Note: the PDK is modified. The flow below ran on IHP SG13G2 with a modified .lib file, in which the cells' delays, pin capacitances and power were randomly rescaled. The results are therefore not those of the original IHP SG13G2. The other PDK files (.lef, .gds, wire RC) are unchanged.

<file path="src/rtl/mult_div_unit.sv">
// Iterative HI/LO multiply/divide unit: MULT/MULTU/DIV/DIVU over 32 shift
// cycles plus single-cycle MTHI/MTLO, owning the architectural HI/LO pair.
module mult_div_unit (
  input  logic        clk,
  input  logic        reset,
  input  logic        start,
  input  logic [2:0]  op,
  input  logic [31:0] a,
  input  logic [31:0] b,
  output logic        busy,
  output logic        done,
  output logic [31:0] hi,
  output logic [31:0] lo
);

  typedef enum logic [1:0] {
    S_IDLE,
    S_MUL,
    S_DIV,
    S_FIX
  } state_t;

  state_t      state;
  logic [4:0]  cnt;
  logic [31:0] r_hi;
  logic [31:0] r_lo;
  logic [31:0] opnd;
  logic [31:0] a_org;
  logic        neg_q;
  logic        neg_r;
  logic        is_div;
  logic        dz;

  logic        sgn;
  logic [31:0] abs_a;
  logic [31:0] abs_b;
  logic [32:0] sum;
  logic [32:0] rem_sh;
  logic [32:0] diff;
  logic [63:0] prod;

  always_comb begin
    sgn    = ~op[0];
    abs_a  = (sgn & a[31]) ? (~a + 32'd1) : a;
    abs_b  = (sgn & b[31]) ? (~b + 32'd1) : b;
    sum    = {1'b0, r_hi} + {1'b0, (r_lo[0] ? opnd : 32'd0)};
    rem_sh = {r_hi, r_lo[31]};
    diff   = rem_sh - {1'b0, opnd};
    prod   = neg_q ? (~{r_hi, r_lo} + 64'd1) : {r_hi, r_lo};
  end

  always_ff @(posedge clk) begin
    if (reset) begin
      state  <= S_IDLE;
      cnt    <= '0;
      hi     <= '0;
      lo     <= '0;
      busy   <= 1'b0;
      done   <= 1'b0;
      r_hi   <= '0;
      r_lo   <= '0;
      opnd   <= '0;
      a_org  <= '0;
      neg_q  <= 1'b0;
      neg_r  <= 1'b0;
      is_div <= 1'b0;
      dz     <= 1'b0;
    end else begin
      done <= 1'b0;
      case (state)
        S_IDLE: begin
          if (start) begin
            case (op)
              3'b000, 3'b001, 3'b010, 3'b011: begin
                cnt    <= '0;
                neg_q  <= sgn & (a[31] ^ b[31]);
                neg_r  <= sgn & a[31];
                is_div <= op[1];
                dz     <= (b == 32'd0);
                a_org  <= a;
                r_hi   <= '0;
                busy   <= 1'b1;
                // mul: {acc, multiplier}; div: {rem, dividend->quo}
                r_lo   <= op[1] ? abs_a : abs_b;
                opnd   <= op[1] ? abs_b : abs_a;
                state  <= op[1] ? S_DIV : S_MUL;
              end
              3'b100: hi <= a;
              3'b101: lo <= a;
              default: ;
            endcase
          end
        end
        S_MUL: begin
          r_hi <= sum[32:1];
          r_lo <= {sum[0], r_lo[31:1]};
          cnt  <= cnt + 5'd1;
          if (cnt == 5'd31) state <= S_FIX;
        end
        S_DIV: begin
          // diff[32] set means the trial subtraction went negative
          r_hi <= diff[32] ? rem_sh[31:0] : diff[31:0];
          r_lo <= {r_lo[30:0], ~diff[32]};
          cnt  <= cnt + 5'd1;
          if (cnt == 5'd31) state <= S_FIX;
        end
        S_FIX: begin
          if (is_div && dz) begin
            hi <= a_org;
            lo <= 32'hFFFF_FFFF;
          end else if (is_div) begin
            hi <= neg_r ? (~r_hi + 32'd1) : r_hi;
            lo <= neg_q ? (~r_lo + 32'd1) : r_lo;
          end else begin
            hi <= prod[63:32];
            lo <= prod[31:0];
          end
          done  <= 1'b1;
          busy  <= 1'b0;
          state <= S_IDLE;
        end
        default: state <= S_IDLE;
      endcase
    end
  end

endmodule

</file>
<file path="config.mk">
export PLATFORM = ihp-sg13g2
export DESIGN_NAME = mult_div_unit
export DESIGN_NICKNAME = d
export VERILOG_FILES = /design/src/rtl/mult_div_unit.sv
export SDC_FILE = /design/constraint.sdc
export NUM_CORES = 1
export LEC_CHECK = 0
export BUFFER_PORTS_ARGS = -buffer_cell sg13g2_buf_2
export CAP_MARGIN = 15
export CELL_PAD_IN_SITES_DETAIL_PLACEMENT = 1
export CELL_PAD_IN_SITES_GLOBAL_PLACEMENT = 1
export CORE_UTILIZATION = 52
export CTS_CLUSTER_SIZE = 7
export DETAILED_ROUTE_END_ITERATION = 6
export GPL_TIMING_DRIVEN = 0
export LIB_FILES = /design/modified/sg13g2_stdcell_typ_1p20V_25C.lib
export PLACE_DENSITY_LB_ADDON = 0.1
export SYNTH_ARGS = -nofsm -noshare
export SYNTH_HDL_FRONTEND = slang
export SYNTH_SLANG_ARGS = --single-unit
</file>
<file path="constraint.sdc">
create_clock -name clk -period 6.8 [get_ports clk]
set_clock_uncertainty 0.05 [all_clocks]
set_input_delay 1.36 -clock clk [delete_from_list [all_inputs] [get_ports clk]]
set_output_delay 1.36 -clock clk [all_outputs]
set_load 0.005 [all_outputs]
</file>
<file path="ihp-sg13g2_excerpts/config.mk">
# From ihp-sg13g2/config.mk (excerpt)
# The design's config.mk overrides what is set with ?=.
export DONT_USE_CELLS += \
sg13g2_lgcp_1 \
sg13g2_sighold \
sg13g2_slgcp_1 \
sg13g2_dfrbp_2
export IO_PLACER_V ?= Metal2
export IO_PLACER_H ?= Metal3
export MIN_ROUTING_LAYER    ?= Metal2
export MAX_ROUTING_LAYER    ?= Metal5
</file>
<file path="ihp-sg13g2_excerpts/tech.lef">
# From ihp-sg13g2/lef/sg13g2_tech.lef (excerpt)
LAYER Metal2
  TYPE ROUTING ;
  DIRECTION VERTICAL ;
  PITCH 0.48 ;
  WIDTH 0.20 ;
END Metal2
LAYER Metal3
  TYPE ROUTING ;
  DIRECTION HORIZONTAL ;
  PITCH 0.42 ;
  WIDTH 0.20 ;
END Metal3
LAYER Metal4
  TYPE ROUTING ;
  DIRECTION VERTICAL ;
  PITCH 0.48 ;
  WIDTH 0.20 ;
END Metal4
LAYER Metal5
  TYPE ROUTING ;
  DIRECTION HORIZONTAL ;
  PITCH 0.42 ;
  WIDTH 0.20 ;
END Metal5
# From ihp-sg13g2/lef/sg13g2_stdcell.lef (excerpt)
SITE CoreSite
  CLASS CORE ;
  SIZE 0.48 BY 3.78 ;
END CoreSite
</file>
<file path="ihp-sg13g2_excerpts/setRC.tcl">
# From ihp-sg13g2/setRC.tcl (excerpt)
# kohm/um and pF/um, for estimates until the routed wires are extracted.
set_layer_rc -layer Metal2 -resistance 2.53519E-03 -capacitance 1.69121E-04
set_layer_rc -layer Metal3 -resistance 1.54329E-03 -capacitance 1.82832E-04
set_layer_rc -layer Metal4 -resistance 6.31424E-04 -capacitance 1.66454E-04
set_layer_rc -layer Metal5 -resistance 6.84051E-04 -capacitance 8.57431E-05
set_wire_rc -signal -resistance 2.07259E-03 -capacitance 1.73072E-04
set_wire_rc -clock -resistance 2.48603E-03 -capacitance 1.44812E-04
</file>
<file path="ihp-sg13g2_excerpts/modified/cells.lib">
/* modified .lib: these are not the original PDK's values */
/* Excerpt of the modified library that the flow read. It holds, for a selection of cell families,
   the type with the most total area after synthesis of the first run. It also covers part of the
   worst setup path after layout of the first run. Delay tables are given for some arcs of that
   path, cut to the rows and columns near its slews and loads. Where several tables fit an arc's
   edges, the slowest sets its delay; tables that set no delay on this path are left out. Further
   tables are examples, with their first few index points only. Other cells, attributes and tables
   are omitted. */
/* /design/modified/sg13g2_stdcell_typ_1p20V_25C.lib (modified) */
library (sg13g2_stdcell_typ_1p20V_25C) {
  delay_model : table_lookup;
  capacitive_load_unit (1,pf);
  leakage_power_unit : "1pW";
  time_unit : "1ns";
  voltage_unit : "1V";
  input_threshold_pct_fall : 50;
  input_threshold_pct_rise : 50;
  nom_voltage : 1.2;
  output_threshold_pct_fall : 50;
  output_threshold_pct_rise : 50;
  slew_lower_threshold_pct_fall : 20;
  slew_lower_threshold_pct_rise : 20;
  slew_upper_threshold_pct_fall : 80;
  slew_upper_threshold_pct_rise : 80;
  power_lut_template (POWER_7x7ds1) {
    variable_1 : input_transition_time;
    variable_2 : total_output_net_capacitance;
  }
  lu_table_template (TIMING_DELAY_7x7ds1) {
    variable_1 : input_net_transition;
    variable_2 : total_output_net_capacitance;
  }
  power_lut_template (passive_POWER_7x1ds1) {
    variable_1 : input_transition_time;
  }
  cell (sg13g2_a21oi_1) {
    area : 9.072;
    cell_leakage_power : 132.793;
    pin (Y) {
      direction : "output";
      function : "!((A1*A2)+B1)";
      max_capacitance : 0.3;
      internal_power () {
        related_pin : "B1";
        rise_power (POWER_7x7ds1) {
          index_1 ("0.0186, 0.0966, 0.174");
          index_2 ("0.001, 0.0234");
          values ( \
            "0.00277802, 0.0033323", \
            "0.00270439, 0.00302401", \
            "0.00289515, 0.00292918" \
          );
        }
      }
    }
    pin (A1) {
      direction : "input";
      capacitance : 0.00394824;
      rise_capacitance : 0.00391156;
      fall_capacitance : 0.00398492;
    }
    pin (A2) {
      direction : "input";
      capacitance : 0.00399483;
      rise_capacitance : 0.00405552;
      fall_capacitance : 0.00393414;
    }
    pin (B1) {
      direction : "input";
      capacitance : 0.00377056;
      rise_capacitance : 0.00386293;
      fall_capacitance : 0.0036782;
    }
  }
  cell (sg13g2_a221oi_1) {
    area : 14.5152;
    pin (Y) {
      direction : "output";
      function : "!((A1*A2)+(B1*B2)+C1)";
      max_capacitance : 0.3;
      timing () {
        related_pin : "B1";
        timing_sense : negative_unate;
        timing_type : combinational;
        when : "(A1 * !A2 * B2 * !C1)";
        cell_rise (TIMING_DELAY_7x7ds1) {
          index_1 ("0.174, 0.3294");
          index_2 ("0.001, 0.0234");
          values ( \
            "0.178398, 0.443415", \
            "0.214122, 0.506873" \
          );
        }
      }
    }
    pin (A1) {
      direction : "input";
      capacitance : 0.00388618;
      rise_capacitance : 0.00385304;
      fall_capacitance : 0.00391932;
    }
    pin (A2) {
      direction : "input";
      capacitance : 0.00393324;
      rise_capacitance : 0.0039965;
      fall_capacitance : 0.00386999;
    }
    pin (B1) {
      direction : "input";
      capacitance : 0.00383113;
      rise_capacitance : 0.00382024;
      fall_capacitance : 0.00384203;
    }
    pin (B2) {
      direction : "input";
      capacitance : 0.00395697;
      rise_capacitance : 0.00404168;
      fall_capacitance : 0.00387228;
    }
    pin (C1) {
      direction : "input";
      capacitance : 0.00374123;
      rise_capacitance : 0.00384271;
      fall_capacitance : 0.00363974;
    }
  }
  cell (sg13g2_and2_1) {
    area : 9.072;
    cell_leakage_power : 188.526;
    pin (X) {
      direction : "output";
      function : "(A*B)";
      max_capacitance : 0.3;
      timing () {
        related_pin : "A";
        timing_sense : positive_unate;
        timing_type : combinational;
        cell_rise (TIMING_DELAY_7x7ds1) {
          index_1 ("0.0186, 0.0966");
          index_2 ("0.001, 0.0234");
          values ( \
            "0.0868497, 0.176957", \
            "0.129018, 0.220401" \
          );
        }
      }
    }
    pin (A) {
      direction : "input";
      capacitance : 0.00231373;
      rise_capacitance : 0.00231538;
      fall_capacitance : 0.00231207;
    }
    pin (B) {
      direction : "input";
      capacitance : 0.00230787;
      rise_capacitance : 0.00235644;
      fall_capacitance : 0.00225929;
    }
  }
  cell (sg13g2_buf_1) {
    area : 7.2576;
    cell_leakage_power : 109.214;
    pin (X) {
      direction : "output";
      function : "A";
      max_capacitance : 0.3;
    }
    pin (A) {
      direction : "input";
      capacitance : 0.0026708;
      rise_capacitance : 0.00270542;
      fall_capacitance : 0.00263618;
    }
  }
  cell (sg13g2_buf_8) {
    area : 23.5872;
    pin (X) {
      direction : "output";
      function : "A";
      max_capacitance : 2.4;
      timing () {
        related_pin : "A";
        timing_sense : positive_unate;
        timing_type : combinational;
        cell_rise (TIMING_DELAY_7x7ds1) {
          index_1 ("0.0186, 0.0966");
          index_2 ("0.001, 0.1872, 0.312");
          values ( \
            "0.101125, 0.232967, 0.312366", \
            "0.169558, 0.303528, 0.382658" \
          );
        }
      }
    }
    pin (A) {
      direction : "input";
      capacitance : 0.0101076;
      rise_capacitance : 0.0102764;
      fall_capacitance : 0.00993881;
    }
  }
  cell (sg13g2_dfrbpq_1) {
    area : 48.9888;
    cell_leakage_power : 959.77;
    pin (Q) {
      direction : "output";
      function : "IQ";
      max_capacitance : 0.3;
      timing () {
        related_pin : "CLK";
        timing_sense : non_unate;
        timing_type : rising_edge;
        cell_rise (TIMING_DELAY_7x7ds1) {
          index_1 ("0.0186, 0.0966");
          index_2 ("0.001, 0.0234");
          values ( \
            "0.221963, 0.31461", \
            "0.275314, 0.368777" \
          );
        }
      }
    }
    pin (CLK) {
      direction : "input";
      capacitance : 0.0026312;
      rise_capacitance : 0.00282088;
      fall_capacitance : 0.00240989;
      internal_power () {
        rise_power (passive_POWER_7x1ds1) {
          index_1 ("0.0186, 0.0966, 0.174");
          values ( \
            "0.00994212, 0.00959445, 0.00961821" \
          );
        }
      }
    }
    pin (D) {
      direction : "input";
      capacitance : 0.00134864;
      rise_capacitance : 0.00133905;
      fall_capacitance : 0.00135823;
    }
    pin (RESET_B) {
      direction : "input";
      capacitance : 0.00483233;
      rise_capacitance : 0.00484176;
      fall_capacitance : 0.00482446;
    }
    ff (IQ,IQN) {
      clear : "RESET_B'";
      clocked_on : "CLK";
      next_state : "D";
    }
  }
  cell (sg13g2_inv_1) {
    area : 5.4432;
    cell_leakage_power : 93.2447;
    pin (Y) {
      direction : "output";
      function : "!(A)";
      max_capacitance : 0.3;
      timing () {
        related_pin : "A";
        timing_sense : negative_unate;
        timing_type : combinational;
        cell_rise (TIMING_DELAY_7x7ds1) {
          index_1 ("0.0186, 0.0966, 0.174");
          index_2 ("0.001, 0.0234");
          values ( \
            "0.0226212, 0.0933866", \
            "0.0438167, 0.140117", \
            "0.0544052, 0.177133" \
          );
        }
      }
    }
    pin (A) {
      direction : "input";
      capacitance : 0.00278143;
      rise_capacitance : 0.00283162;
      fall_capacitance : 0.00273124;
    }
  }
  cell (sg13g2_mux2_1) {
    area : 18.144;
    cell_leakage_power : 236.485;
    pin (X) {
      direction : "output";
      function : "(!S*A0)+(S*A1)";
      max_capacitance : 0.3;
      timing () {
        related_pin : "A0";
        timing_sense : positive_unate;
        timing_type : combinational;
        cell_rise (TIMING_DELAY_7x7ds1) {
          index_1 ("0.0186, 0.0966, 0.174");
          index_2 ("0.001, 0.0234, 0.039");
          values ( \
            "0.0902045, 0.170837, 0.221519", \
            "0.130753, 0.211765, 0.262558", \
            "0.158346, 0.240378, 0.291334" \
          );
        }
      }
    }
    pin (A0) {
      direction : "input";
      capacitance : 0.00269713;
      rise_capacitance : 0.00273832;
      fall_capacitance : 0.00265594;
    }
    pin (A1) {
      direction : "input";
      capacitance : 0.00279807;
      rise_capacitance : 0.00283909;
      fall_capacitance : 0.00275705;
    }
    pin (S) {
      direction : "input";
      capacitance : 0.0048988;
      rise_capacitance : 0.00494369;
      fall_capacitance : 0.00485391;
    }
  }
  cell (sg13g2_nand2_1) {
    area : 7.2576;
    cell_leakage_power : 109.682;
    pin (Y) {
      direction : "output";
      function : "!(A*B)";
      max_capacitance : 0.3;
      timing () {
        related_pin : "B";
        timing_sense : negative_unate;
        timing_type : combinational;
        cell_fall (TIMING_DELAY_7x7ds1) {
          index_1 ("0.174, 0.3294");
          index_2 ("0.001, 0.0234");
          values ( \
            "0.092464, 0.245449", \
            "0.115416, 0.309482" \
          );
        }
      }
    }
    pin (A) {
      direction : "input";
      capacitance : 0.00282821;
      rise_capacitance : 0.00286909;
      fall_capacitance : 0.00278734;
    }
    pin (B) {
      direction : "input";
      capacitance : 0.00291856;
      rise_capacitance : 0.00303411;
      fall_capacitance : 0.002803;
    }
  }
  cell (sg13g2_nor2_1) {
    area : 7.2576;
    cell_leakage_power : 124.385;
    pin (Y) {
      direction : "output";
      function : "!(A+B)";
      max_capacitance : 0.3;
      timing () {
        related_pin : "A";
        timing_sense : negative_unate;
        timing_type : combinational;
        cell_rise (TIMING_DELAY_7x7ds1) {
          index_1 ("0.0186, 0.0966");
          index_2 ("0.001, 0.0234, 0.039");
          values ( \
            "0.0553712, 0.22825, 0.346759", \
            "0.086606, 0.269333, 0.38824" \
          );
        }
      }
    }
    pin (A) {
      direction : "input";
      capacitance : 0.00352719;
      rise_capacitance : 0.00349413;
      fall_capacitance : 0.00356025;
    }
    pin (B) {
      direction : "input";
      capacitance : 0.00338611;
      rise_capacitance : 0.00347161;
      fall_capacitance : 0.00330059;
    }
  }
  cell (sg13g2_o21ai_1) {
    area : 9.072;
    cell_leakage_power : 192.493;
    pin (Y) {
      direction : "output";
      function : "!((A1+A2)*B1)";
      max_capacitance : 0.3;
      timing () {
        related_pin : "B1";
        timing_sense : negative_unate;
        timing_type : combinational;
        when : "(!A1 * A2)";
        cell_fall (TIMING_DELAY_7x7ds1) {
          index_1 ("0.174, 0.3294");
          index_2 ("0.001, 0.0234");
          values ( \
            "0.0735807, 0.234416", \
            "0.0902446, 0.295833" \
          );
        }
      }
    }
    pin (A1) {
      direction : "input";
      capacitance : 0.0032704;
      rise_capacitance : 0.00336025;
      fall_capacitance : 0.00318055;
    }
    pin (A2) {
      direction : "input";
      capacitance : 0.00324038;
      rise_capacitance : 0.00342171;
      fall_capacitance : 0.00305905;
    }
    pin (B1) {
      direction : "input";
      capacitance : 0.00311334;
      rise_capacitance : 0.00320063;
      fall_capacitance : 0.00302605;
    }
  }
  cell (sg13g2_or2_1) {
    area : 9.072;
    cell_leakage_power : 196.47;
    pin (X) {
      direction : "output";
      function : "(A+B)";
      max_capacitance : 0.3;
      timing () {
        related_pin : "A";
        timing_sense : positive_unate;
        timing_type : combinational;
        cell_rise (TIMING_DELAY_7x7ds1) {
          index_1 ("0.0186, 0.0966");
          index_2 ("0.001, 0.0234");
          values ( \
            "0.0614397, 0.133352", \
            "0.101948, 0.174431" \
          );
        }
      }
    }
    pin (A) {
      direction : "input";
      capacitance : 0.00249344;
      rise_capacitance : 0.00248389;
      fall_capacitance : 0.00250297;
    }
    pin (B) {
      direction : "input";
      capacitance : 0.00232009;
      rise_capacitance : 0.00237245;
      fall_capacitance : 0.00226772;
    }
  }
  cell (sg13g2_tiehi) {
    area : 7.2576;
    cell_leakage_power : 101.035;
    pin (L_HI) {
      direction : "output";
      function : "1";
    }
  }
  cell (sg13g2_xnor2_1) {
    area : 14.5152;
    cell_leakage_power : 173.343;
    pin (Y) {
      direction : "output";
      function : "!(A^B)";
      max_capacitance : 0.3;
      timing () {
        related_pin : "B";
        timing_sense : positive_unate;
        timing_type : combinational;
        when : "A";
        cell_fall (TIMING_DELAY_7x7ds1) {
          index_1 ("0.0186, 0.0966, 0.174");
          index_2 ("0.0234, 0.039");
          values ( \
            "0.249681, 0.347022", \
            "0.30236, 0.400038", \
            "0.335939, 0.433584" \
          );
        }
      }
      internal_power () {
        related_pin : "B";
        rise_power (POWER_7x7ds1) {
          index_1 ("0.0186, 0.0966");
          index_2 ("0.001, 0.0234, 0.039");
          values ( \
            "0.00994333, 0.009902, 0.00967641", \
            "0.00952184, 0.0097189, 0.00967101" \
          );
        }
      }
    }
    pin (A) {
      direction : "input";
      capacitance : 0.00601532;
      rise_capacitance : 0.00605083;
      fall_capacitance : 0.0059798;
    }
    pin (B) {
      direction : "input";
      capacitance : 0.00544449;
      rise_capacitance : 0.00546728;
      fall_capacitance : 0.0054217;
    }
  }
}
</file>
# results with the modified .lib
## Cells and area after synthesis of the first run, for the excerpt's cell types

Instances and area:

| cell | count | area of all instances (µm²) |
|---|---|---|
| dfrbpq_1 | 205 | 10,042.7 |
| a21oi_1 | 318 | 2,884.9 |
| xnor2_1 | 176 | 2,554.7 |
| o21ai_1 | 269 | 2,440.4 |
| nand2_1 | 324 | 2,351.5 |
| nor2_1 | 296 | 2,148.2 |
| buf_1 | 245 | 1,778.1 |
| a221oi_1 | 111 | 1,611.2 |
| inv_1 | 121 | 658.6 |
| mux2_1 | 24 | 435.5 |
| or2_1 | 47 | 426.4 |
| and2_1 | 41 | 372.0 |
| buf_8 | 4 | 94.3 |
| tiehi | 1 | 7.3 |
| other types (21) | 595 | 6,434.8 |
| total | 2,777 | 34,240.5 |

## Worst setup path after layout of the first run, arc by arc

Loads are pin plus wire capacitance. Wire resistance can move a delay away from a plain table lookup.

| start of the path | value |
|---|---|
| path type | reg2reg |
| clock arrival at the launching flip-flop | 0.6734 ns |

Arcs:

| cell | pins | transitions | wire delay to the input (ns) | input transition (ns) | fanout | output load (pF) | arc delay (ns) |
|---|---|---|---|---|---|---|---|
| dfrbpq_1 | CLK->Q | rise->rise | 0.0000 | 0.0521 | 1 | 0.0117 | 0.2892 |
| buf_8 | A->X | rise->rise | 0.0001 | 0.0804 | 2 | 0.0220 | 0.1703 |
| buf_2 | A->X | rise->rise | 0.0005 | 0.0486 | 8 | 0.0720 | 0.3184 |
| buf_2 | A->X | rise->rise | 0.0014 | 0.2762 | 3 | 0.0386 | 0.3662 |
| buf_2 | A->X | rise->rise | 0.0001 | 0.1673 | 8 | 0.0550 | 0.3607 |
| buf_2 | A->X | rise->rise | 0.0014 | 0.2162 | 3 | 0.0290 | 0.3117 |
| buf_2 | A->X | rise->rise | 0.0002 | 0.1323 | 8 | 0.0675 | 0.3708 |
| buf_2 | A->X | rise->rise | 0.0030 | 0.2607 | 3 | 0.0218 | 0.3102 |
| buf_1 | A->X | rise->rise | 0.0002 | 0.1106 | 8 | 0.0577 | 0.4488 |
| buf_2 | A->X | rise->rise | 0.0008 | 0.4328 | 3 | 0.0160 | 0.3530 |
| buf_2 | A->X | rise->rise | 0.0003 | 0.1027 | 8 | 0.0618 | 0.3384 |
| buf_2 | A->X | rise->rise | 0.0011 | 0.2399 | 3 | 0.0346 | 0.3383 |
| buf_2 | A->X | rise->rise | 0.0002 | 0.1522 | 8 | 0.0752 | 0.4016 |
| buf_2 | A->X | rise->rise | 0.0042 | 0.2891 | 3 | 0.0727 | 0.4610 |
| buf_2 | A->X | rise->rise | 0.0040 | 0.2814 | 8 | 0.0516 | 0.4050 |
| nand2_1 | B->Y | rise->fall | 0.0002 | 0.2062 | 1 | 0.0074 | 0.1435 |
| xnor2_1 | B->Y | fall->fall | 0.0001 | 0.0917 | 1 | 0.0277 | 0.3253 |
| a221oi_1 | B1->Y | fall->rise | 0.0014 | 0.2734 | 1 | 0.0054 | 0.2564 |
| o21ai_1 | B1->Y | rise->fall | 0.0001 | 0.2112 | 1 | 0.0050 | 0.1079 |
| a21oi_1 | B1->Y | fall->rise | 0.0000 | 0.1116 | 1 | 0.0024 | 0.1058 |

| end of the path | value |
|---|---|
| arrival time | 6.8752 ns |
| required time | 7.2424 ns |
| setup slack | 0.3672 ns |

# results with the modified .lib
==> results of run 1 <==
-- worst min path at each step --
stage	startpoint	to	slack [ns]	cells past startpoint
2_1_floorplan	a_org[11]	hi[11]	0.34	2
3_3_place_gp	a_org[11]	hi[11]	0.36	2
3_5_place_dp	hi[6]	hi[6]	0.37	2
4_1_cts	a_org[20]	a_org[20]	0.39	2
5_1_grt	a_org[12]	a_org[12]	0.42	2
6_report	a_org[12]	a_org[12]	0.40	2
-- cells by family after synthesis --
family / Yosys count / share of synthesized area
muxes: 24 / 0.0127
other: 1 / 0.000212
DFF: 205 / 0.293
buffers and inverters: 465 / 0.103
xor gates and xnor gates: 217 / 0.0920
AOI/OAI and AO/OA: 802 / 0.237
and+or+nand+nor: 1063 / 0.262
-- sequential cells by signal, indices dropped and copies added (netlist names) --
register  flops
busy          1
state         2
neg_r         1
lo           32
r_hi         32
r_lo         32
hi           32
cnt           5
dz            1
is_div        1
a_org        32
done          1
neg_q         1
opnd         32
-- layer usage --
metal	routed length (um)	part of all wire	GRT usage
Metal5	962	0.0074	0.00239
Metal4	18100	0.14	0.0514
Metal3	52600	0.41	0.283
Metal2	57900	0.45	0.466
-- power groups by stage --
| stage | logic (mW) | clock network (mW) | registers (mW) |
|---|---|---|---|
| after CTS | 1.12 | 1.44 | 1.55 |
| after global placement | 1.03 | 0 | 1.57 |
| after detailed placement | 1.10 | 0 | 1.58 |
| after floorplan | 0.737 | 0 | 1.57 |
| after global routing | 1.22 | 1.49 | 1.56 |
| final | 1.15 | 1.45 | 1.55 |
-- cells in the final DEF (no fill, tap or decap), types with 4 or more instances in the layout --
cell type | synthesis | routed
buf_1 | 245 | 433
nand2_1 | 324 | 324
a21oi_1 | 318 | 318
nor2_1 | 296 | 296
o21ai_1 | 269 | 269
dfrbpq_1 | 205 | 205
tiehi | 1 | 205
buf_2 | 72 | 191
xnor2_1 | 176 | 176
inv_1 | 121 | 121
a221oi_1 | 111 | 111
nand3_1 | 77 | 77
a22oi_1 | 71 | 71
nor3_1 | 62 | 62
nand2b_1 | 53 | 53
or2_1 | 47 | 47
and2_1 | 41 | 41
xor2_1 | 41 | 41
nor4_1 | 38 | 38
nor2b_1 | 37 | 37
a21o_1 | 32 | 32
buf_16 | 0 | 32
mux2_1 | 24 | 24
buf_4 | 23 | 23
nand4_1 | 18 | 18
nand3b_1 | 15 | 15
buf_8 | 4 | 13
and3_1 | 13 | 13
and4_1 | 13 | 13
or3_1 | 11 | 11
or4_1 | 9 | 9
nor4_2 | 4 | 4
-- worst min-delay path, stage by stage (launching register included) --
cell and delay, ns:
dfrbpq_1 0.27, nand2_1 0.06, a21oi_1 0.07
-- timing repair --
item / in CTS / in global routing
setup buffers: 0 / 0
hold endpoints to repair: 0 / 0
setup endpoints to repair: 17 / 3
gates resized for setup: 6 / 1
-- area by class of cell --
type | count | area, um2 | area share
tie | 205 | 1490 | 0.0373
buffer | 344 | 2860 | 0.0718
inverter | 121 | 659 | 0.0165
multi-input combinational | 2106 | 20700 | 0.519
clock buffer | 41 | 1660 | 0.0418
sequential | 205 | 10000 | 0.252
clock inverter | 1 | 10.9 | 0.000273
timing repair buffer | 307 | 2440 | 0.0613
==> flow_metrics.tcl, run 1 <==
set metrics [dict create \
    maxCapViolCount 0 \
    endpoint_kind "register" \
    synthDistinctLibCells 35 \
    period_minus_slack_ns 6.43 \
    die_area_mm2 0.0850 \
    synth_area_leaders "dfrbpq_1, a21oi_1, xnor2_1" \
    io_pins 136 \
    whs_ns 0.398 \
    path_cells "buf_8 > buf_2 > buf_2 > buf_2 > buf_2 > buf_2 > buf_2 > buf_1 > buf_2 > buf_2 > buf_2 > buf_2 > buf_2 > buf_2 > nand2_1 > xnor2_1 > a221oi_1 > o21ai_1 > a21oi_1" \
    drtIter0Drc 2556 \
    cts_tree "built" \
    dpl-instance-area_mm2 0.0382 \
    path_delay_family "buffers and inverters" \
    cpPeakStageDelay_ns 0.46 \
    cts.sink_count 205 \
    peakVddDrop_mv 10.6 \
    fin_area_mm2 0.0398 \
    hold_viol 0 \
    rr_endpoint "r_lo[31]" \
    pwr-share-clk 0.349 \
    synthTopCellsByCount "nand2_1, a21oi_1, nor2_1" \
    finalNonFillerCells 3330 \
    start_util 0.528 \
    cts_buffer_depth 3 \
    startpoint_type "register" \
    synth_top_area_cell "dfrbpq_1" \
    reg2reg_setup_slack_ns 0.37 \
    syn_avg_cell_area_um2 12.3 \
    hold_class "register to register" \
    power_switching_mw 1.19 \
    pwr-share-seq 0.373 \
    yosysMostFrequentCell "nand2_1" \
    final_max_slew_viol_count 0 \
    grt_pass1_vias 22547 \
    dp_cells 3288 \
    startpoint "r_lo[0]" \
    synth_ff_type "dfrbpq_1" \
    firstDrtPassIters 5 \
    cp_max_fo 8 \
    ys_ff_latch 205 \
    critical_path_arrival_ns 6.88 \
    numCtsBuffers 39 \
    antenna_cells 0 \
    grt-ovfl-total 0 \
    ys_seq_area_frac 0.293 \
    path_depth 19 \
    path_buf_inv 14 \
    comb_power_share 0.277 \
    h-tree-depth 3 \
    routedWlPerCell_um 38.9 \
    core_area_mm2 0.0649 \
    grt_pass1_wl_um 185000 \
    antenna_found_initial 0 \
    synth_top_area_frac 0.293 \
    crit_type "register to register" \
    gp_congestion 0.568 \
    fin_crit_sh 0.946 \
    root_buffer "buf_8" \
    grt_max_degree 9 \
    setup_violations 0 \
    pre_cts_ws_ns -1.12 \
    rows 67 \
    numPortBuffers 112 \
    max_slew_margin 0.644 \
    routed_wl_um 130000 \
    slowest_stage "buf_2" \
    postLayoutSetupSlackWorst_ns 0.367 \
    outcome "completed" \
    worst_pin_slew_ns 0.892 \
    route.detailed.drc 0 \
    cp_common_cell "buf_2" \
    grt_util_all_layers 0.195 \
    yosysWarnings 1 \
    fin_util 0.614 \
    n_fill_cell 4950 \
    p_leak_nw 2160 \
    clk_latency_ns 0.68 \
    drv_fanout 0 \
    worstPathRequired_ns 7.24 \
    die_y_um 292 \
    endpoint "r_lo[31]" \
    rsz0062_at_grt "no" \
    fmax_mhz 155 \
    route.vias.total 23764 \
    total_power_mw 4.16 \
    r2r_start "r_lo[0]" \
    cts_hold_buffers 0 \
    finalNetCount 3399 \
    p_sw_frac 0.287 \
    num_tap_cells 0 \
    syn_inst 2777 \
    drive_above_1_share 0.0811 \
    setup-tns-final_ns 0 \
    ant_nets 0 \
    area_delta_synth_final_pct 16.4 \
    clk_pin_slew_worst_paths_ns 0.06 \
    dp_hpwl_um 108000 \
    syn_area_mm2 0.0342 \
    intPower_mw 2.96 \
    reg2regPathDepth 19 \
    power_density_mw_per_mm2 104 \
    die_x_um 292 \
    routed_via_density 7.14 \
]
(Power assumes the default switching activity.)
==> run 2, diff against run 1 <==
--- a/config.mk
+++ b/config.mk
@@ -5,11 +5,12 @@
 export SDC_FILE = /design/constraint.sdc
 export NUM_CORES = 1
 export LEC_CHECK = 0
+export ABC_AREA = 1
 export BUFFER_PORTS_ARGS = -buffer_cell sg13g2_buf_2
 export CAP_MARGIN = 15
 export CELL_PAD_IN_SITES_DETAIL_PLACEMENT = 1
 export CELL_PAD_IN_SITES_GLOBAL_PLACEMENT = 1
-export CORE_UTILIZATION = 52
+export CORE_UTILIZATION = 50
 export CTS_CLUSTER_SIZE = 7
 export DETAILED_ROUTE_END_ITERATION = 6
 export GPL_TIMING_DRIVEN = 0
# results with the modified .lib
==> run 2 against run 1 <==
Against the previous run:
- synthesized cell count is 2.4% higher
- critical path depth is 22 higher
- clock-buffer cell count stayed put
- critical endpoint is now lo[14]
- first-iteration DRC count is 12% lower
- the flow now finishes with violations (setup timing)
- synthesized area is 6.9% lower
- utilization is 1.6 points lower
- largest power group is now combinational logic
==> flow_metrics.tcl, run 2 <==
set metrics [dict create \
    p_sw_frac 0.354 \
    grt_use_metal2 0.429 \
    firstDrtPassIters 7 \
    final_max_slew_viol_count 0 \
    grt_pass1_wl_um 158000 \
    violations "setup timing" \
    numPortBuffers 130 \
    drive_above_1_share 0.0823 \
    route.vias.total 21552 \
    routedWlPerCell_um 33.2 \
    setup_violations 5 \
    fmax_mhz 141 \
    r2r_start "r_lo[0]" \
    grt_util_metal3 0.247 \
    slowest_stage "dfrbpq_2" \
    synth_top_area_cell "dfrbpq_1" \
    reg2regPathDepth 41 \
    die_x_um 287 \
    worst_pin_slew_ns 0.764 \
    crit_type "register to register" \
    postLayoutSetupSlackWorst_ns -0.294 \
    yosysMostFrequentCell "nand2_1" \
    startpoint_type "register" \
    numCtsBuffers 39 \
    fin_util 0.597 \
    drv_fanout 0 \
    worstPathRequired_ns 7.24 \
    io_pins 136 \
    grt_pass1_vias 20238 \
    syn_avg_cell_area_um2 11.2 \
    ys_seq_area_frac 0.315 \
    comb_power_share 0.401 \
    p_leak_nw 2140 \
    finalNetCount 3470 \
    cts.sink_count 205 \
    grt_util_all_layers 0.172 \
    critical_path_arrival_ns 7.54 \
    yosysWarnings 1 \
    cp_common_cell "buf_1" \
    root_buffer "buf_8" \
    start_util 0.507 \
    core_area_mm2 0.0629 \
    ant_nets 0 \
    fin_area_mm2 0.0376 \
    pwr-share-seq 0.324 \
    cts_hold_buffers 0 \
    routed_wl_um 113000 \
    routed_via_density 6.34 \
    hold_viol 0 \
    rr_endpoint "lo[14]" \
    pwr-share-clk 0.275 \
    mostFrequentLayoutCells "nand2_1, nand3_1, inv_1, buf_1, o21ai_1" \
    cts_tree "built" \
    synth_top_area_frac 0.315 \
    syn_area_mm2 0.0319 \
    die_area_mm2 0.0826 \
    antenna_cells 0 \
    syn_inst 2845 \
    cp_max_fo 8 \
    holdPathEnd "a_org[27]" \
    route.detailed.drc 0 \
    synth_area_leaders "dfrbpq_1, nand2_1, nand3_1" \
    die_y_um 287 \
    grt-ovfl-total 0 \
    dpl-instance-area_mm2 0.0355 \
    ys_ff_latch 205 \
    synth_ff_type "dfrbpq_1" \
    gp_congestion 0.549 \
    n_fill_cell 5019 \
    use_metal4 0.0314 \
    cts_buffer_depth 3 \
    busiest_layer "Metal2" \
    drtIter0Drc 2248 \
    min_from "a_org[27]" \
    endpoint_kind "register" \
    max_slew_margin 0.695 \
    rows 66 \
    synthTopCellsByCount "nand2_1, nand3_1, inv_1" \
    setup-tns-final_ns -0.644 \
    hold_class "register to register" \
    h-tree-depth 3 \
    clk_pin_slew_worst_paths_ns 0.05 \
    peakVddDrop_mv 5.36 \
    maxCapViolCount 0 \
    intPower_mw 3.38 \
    reg2reg_setup_slack_ns -0.29 \
    outcome "finished with violations" \
    grt_max_degree 9 \
    layout_commonest_cell "nand2_1" \
    period_minus_slack_ns 7.09 \
    power_density_mw_per_mm2 140 \
    power_switching_mw 1.86 \
    num_tap_cells 0 \
    fin_crit_sh 1.04 \
    antenna_found_initial 0 \
    min_path_cells 2 \
    clk_latency_ns 0.66 \
    synthDistinctLibCells 34 \
    cpPeakStageDelay_ns 0.31 \
    dp_hpwl_um 92700 \
    area_delta_synth_final_pct 17.8 \
]
[run 2: cell count changes after synthesis, sizes merged, moves of 47 or more]
cell / change
nand2: +427
nand3: +379
inv: +355
a21oi: -266
nor2: -183
buf: -157
a221oi: -109
xnor2: -107
nand2b: +73
a22oi: -70
nor3: -50
a21o: +49
or2: -47
[run 2: through the flow]
step,worst slack (ns),power [mW],hold WS [ns],cells
floorplan,1.70,2.99,0.328,3049
global placement,0.541,3.52,0.342,3179
detailed placement,-0.624,3.70,0.355,3314
CTS,0.0246,5.13,0.375,3357
global route,-0.494,5.49,0.406,3401
finish,-0.294,5.24,0.374,3401
[run 2: worst max-delay path by stage]
| stage | slack, ns | depth (start not counted) | to | from |
|---|---|---|---|---|
| CTS | 0.02 | 44 | hi[20] | r_lo[0] |
| global route | -0.49 | 41 | lo[14] | r_lo[0] |
| global placement | 0.54 | 38 | r_lo[28] | a[0] |
| detailed placement | -0.62 | 44 | hi[20] | r_lo[0] |
| finish | -0.29 | 41 | lo[14] | r_lo[0] |
| floorplan | 1.70 | 37 | r_lo[28] | a[2] |
[run 2: what timing repair did]
item,4_1_cts,5_1_grt
pin swaps,1,22
endpoints found under the hold margin,0,0
resized for setup,4,14
setup buffers,1,46
setup endpoints to repair,32,61
[run 2: cell type report]
cell class                 instances  area (um2)  share of cell area
clock inverter                     1        10.9            0.000290
timing repair buffer             312        2600              0.0691
tie                              205        1490              0.0396
multi-input combinational       1976       17400               0.464
clock buffer                      41        1660              0.0443
inverter                         476        2680              0.0713
sequential                       205       10000               0.267
buffer                           185        1630              0.0435
[run 2: cell families (layout without fill, tap and decap cells)]
family          count (synthesis)  in the layout  share of synthesized area
xor+xnor                       92             92                     0.0419
compound gates                360            360                      0.113
simple gates                 1524           1524                      0.393
other cells                     1            205                   0.000228
buf+inv                       663           1015                      0.137
flops                         205            205                      0.315
[run 2: worst max-delay path: cells and delay by family (launching register included)]
kind,cells,cell delay (ns)
buffers and inverters,26,4.28
flip-flops,1,0.31
AND/OR/NAND/NOR,15,2.32
[run 2: metal layers]
| layer | vias up | wire length, um |
|---|---|---|
| Metal5 | - | 259 |
| Metal4 | 36 | 15800 |
| Metal3 | 1385 | 44600 |
| Metal2 | 10115 | 52100 |
| Metal1 | 10016 | - |
[run 2: power groups by stage]
stage               clock network (mW)  registers [mW]  logic, mW
floorplan                            0            1.69       1.30
global placement                     0            1.71       1.81
detailed placement                   0            1.71       1.99
CTS                               1.44            1.69       2.00
global route                      1.49            1.70       2.30
finish                            1.44            1.70       2.10
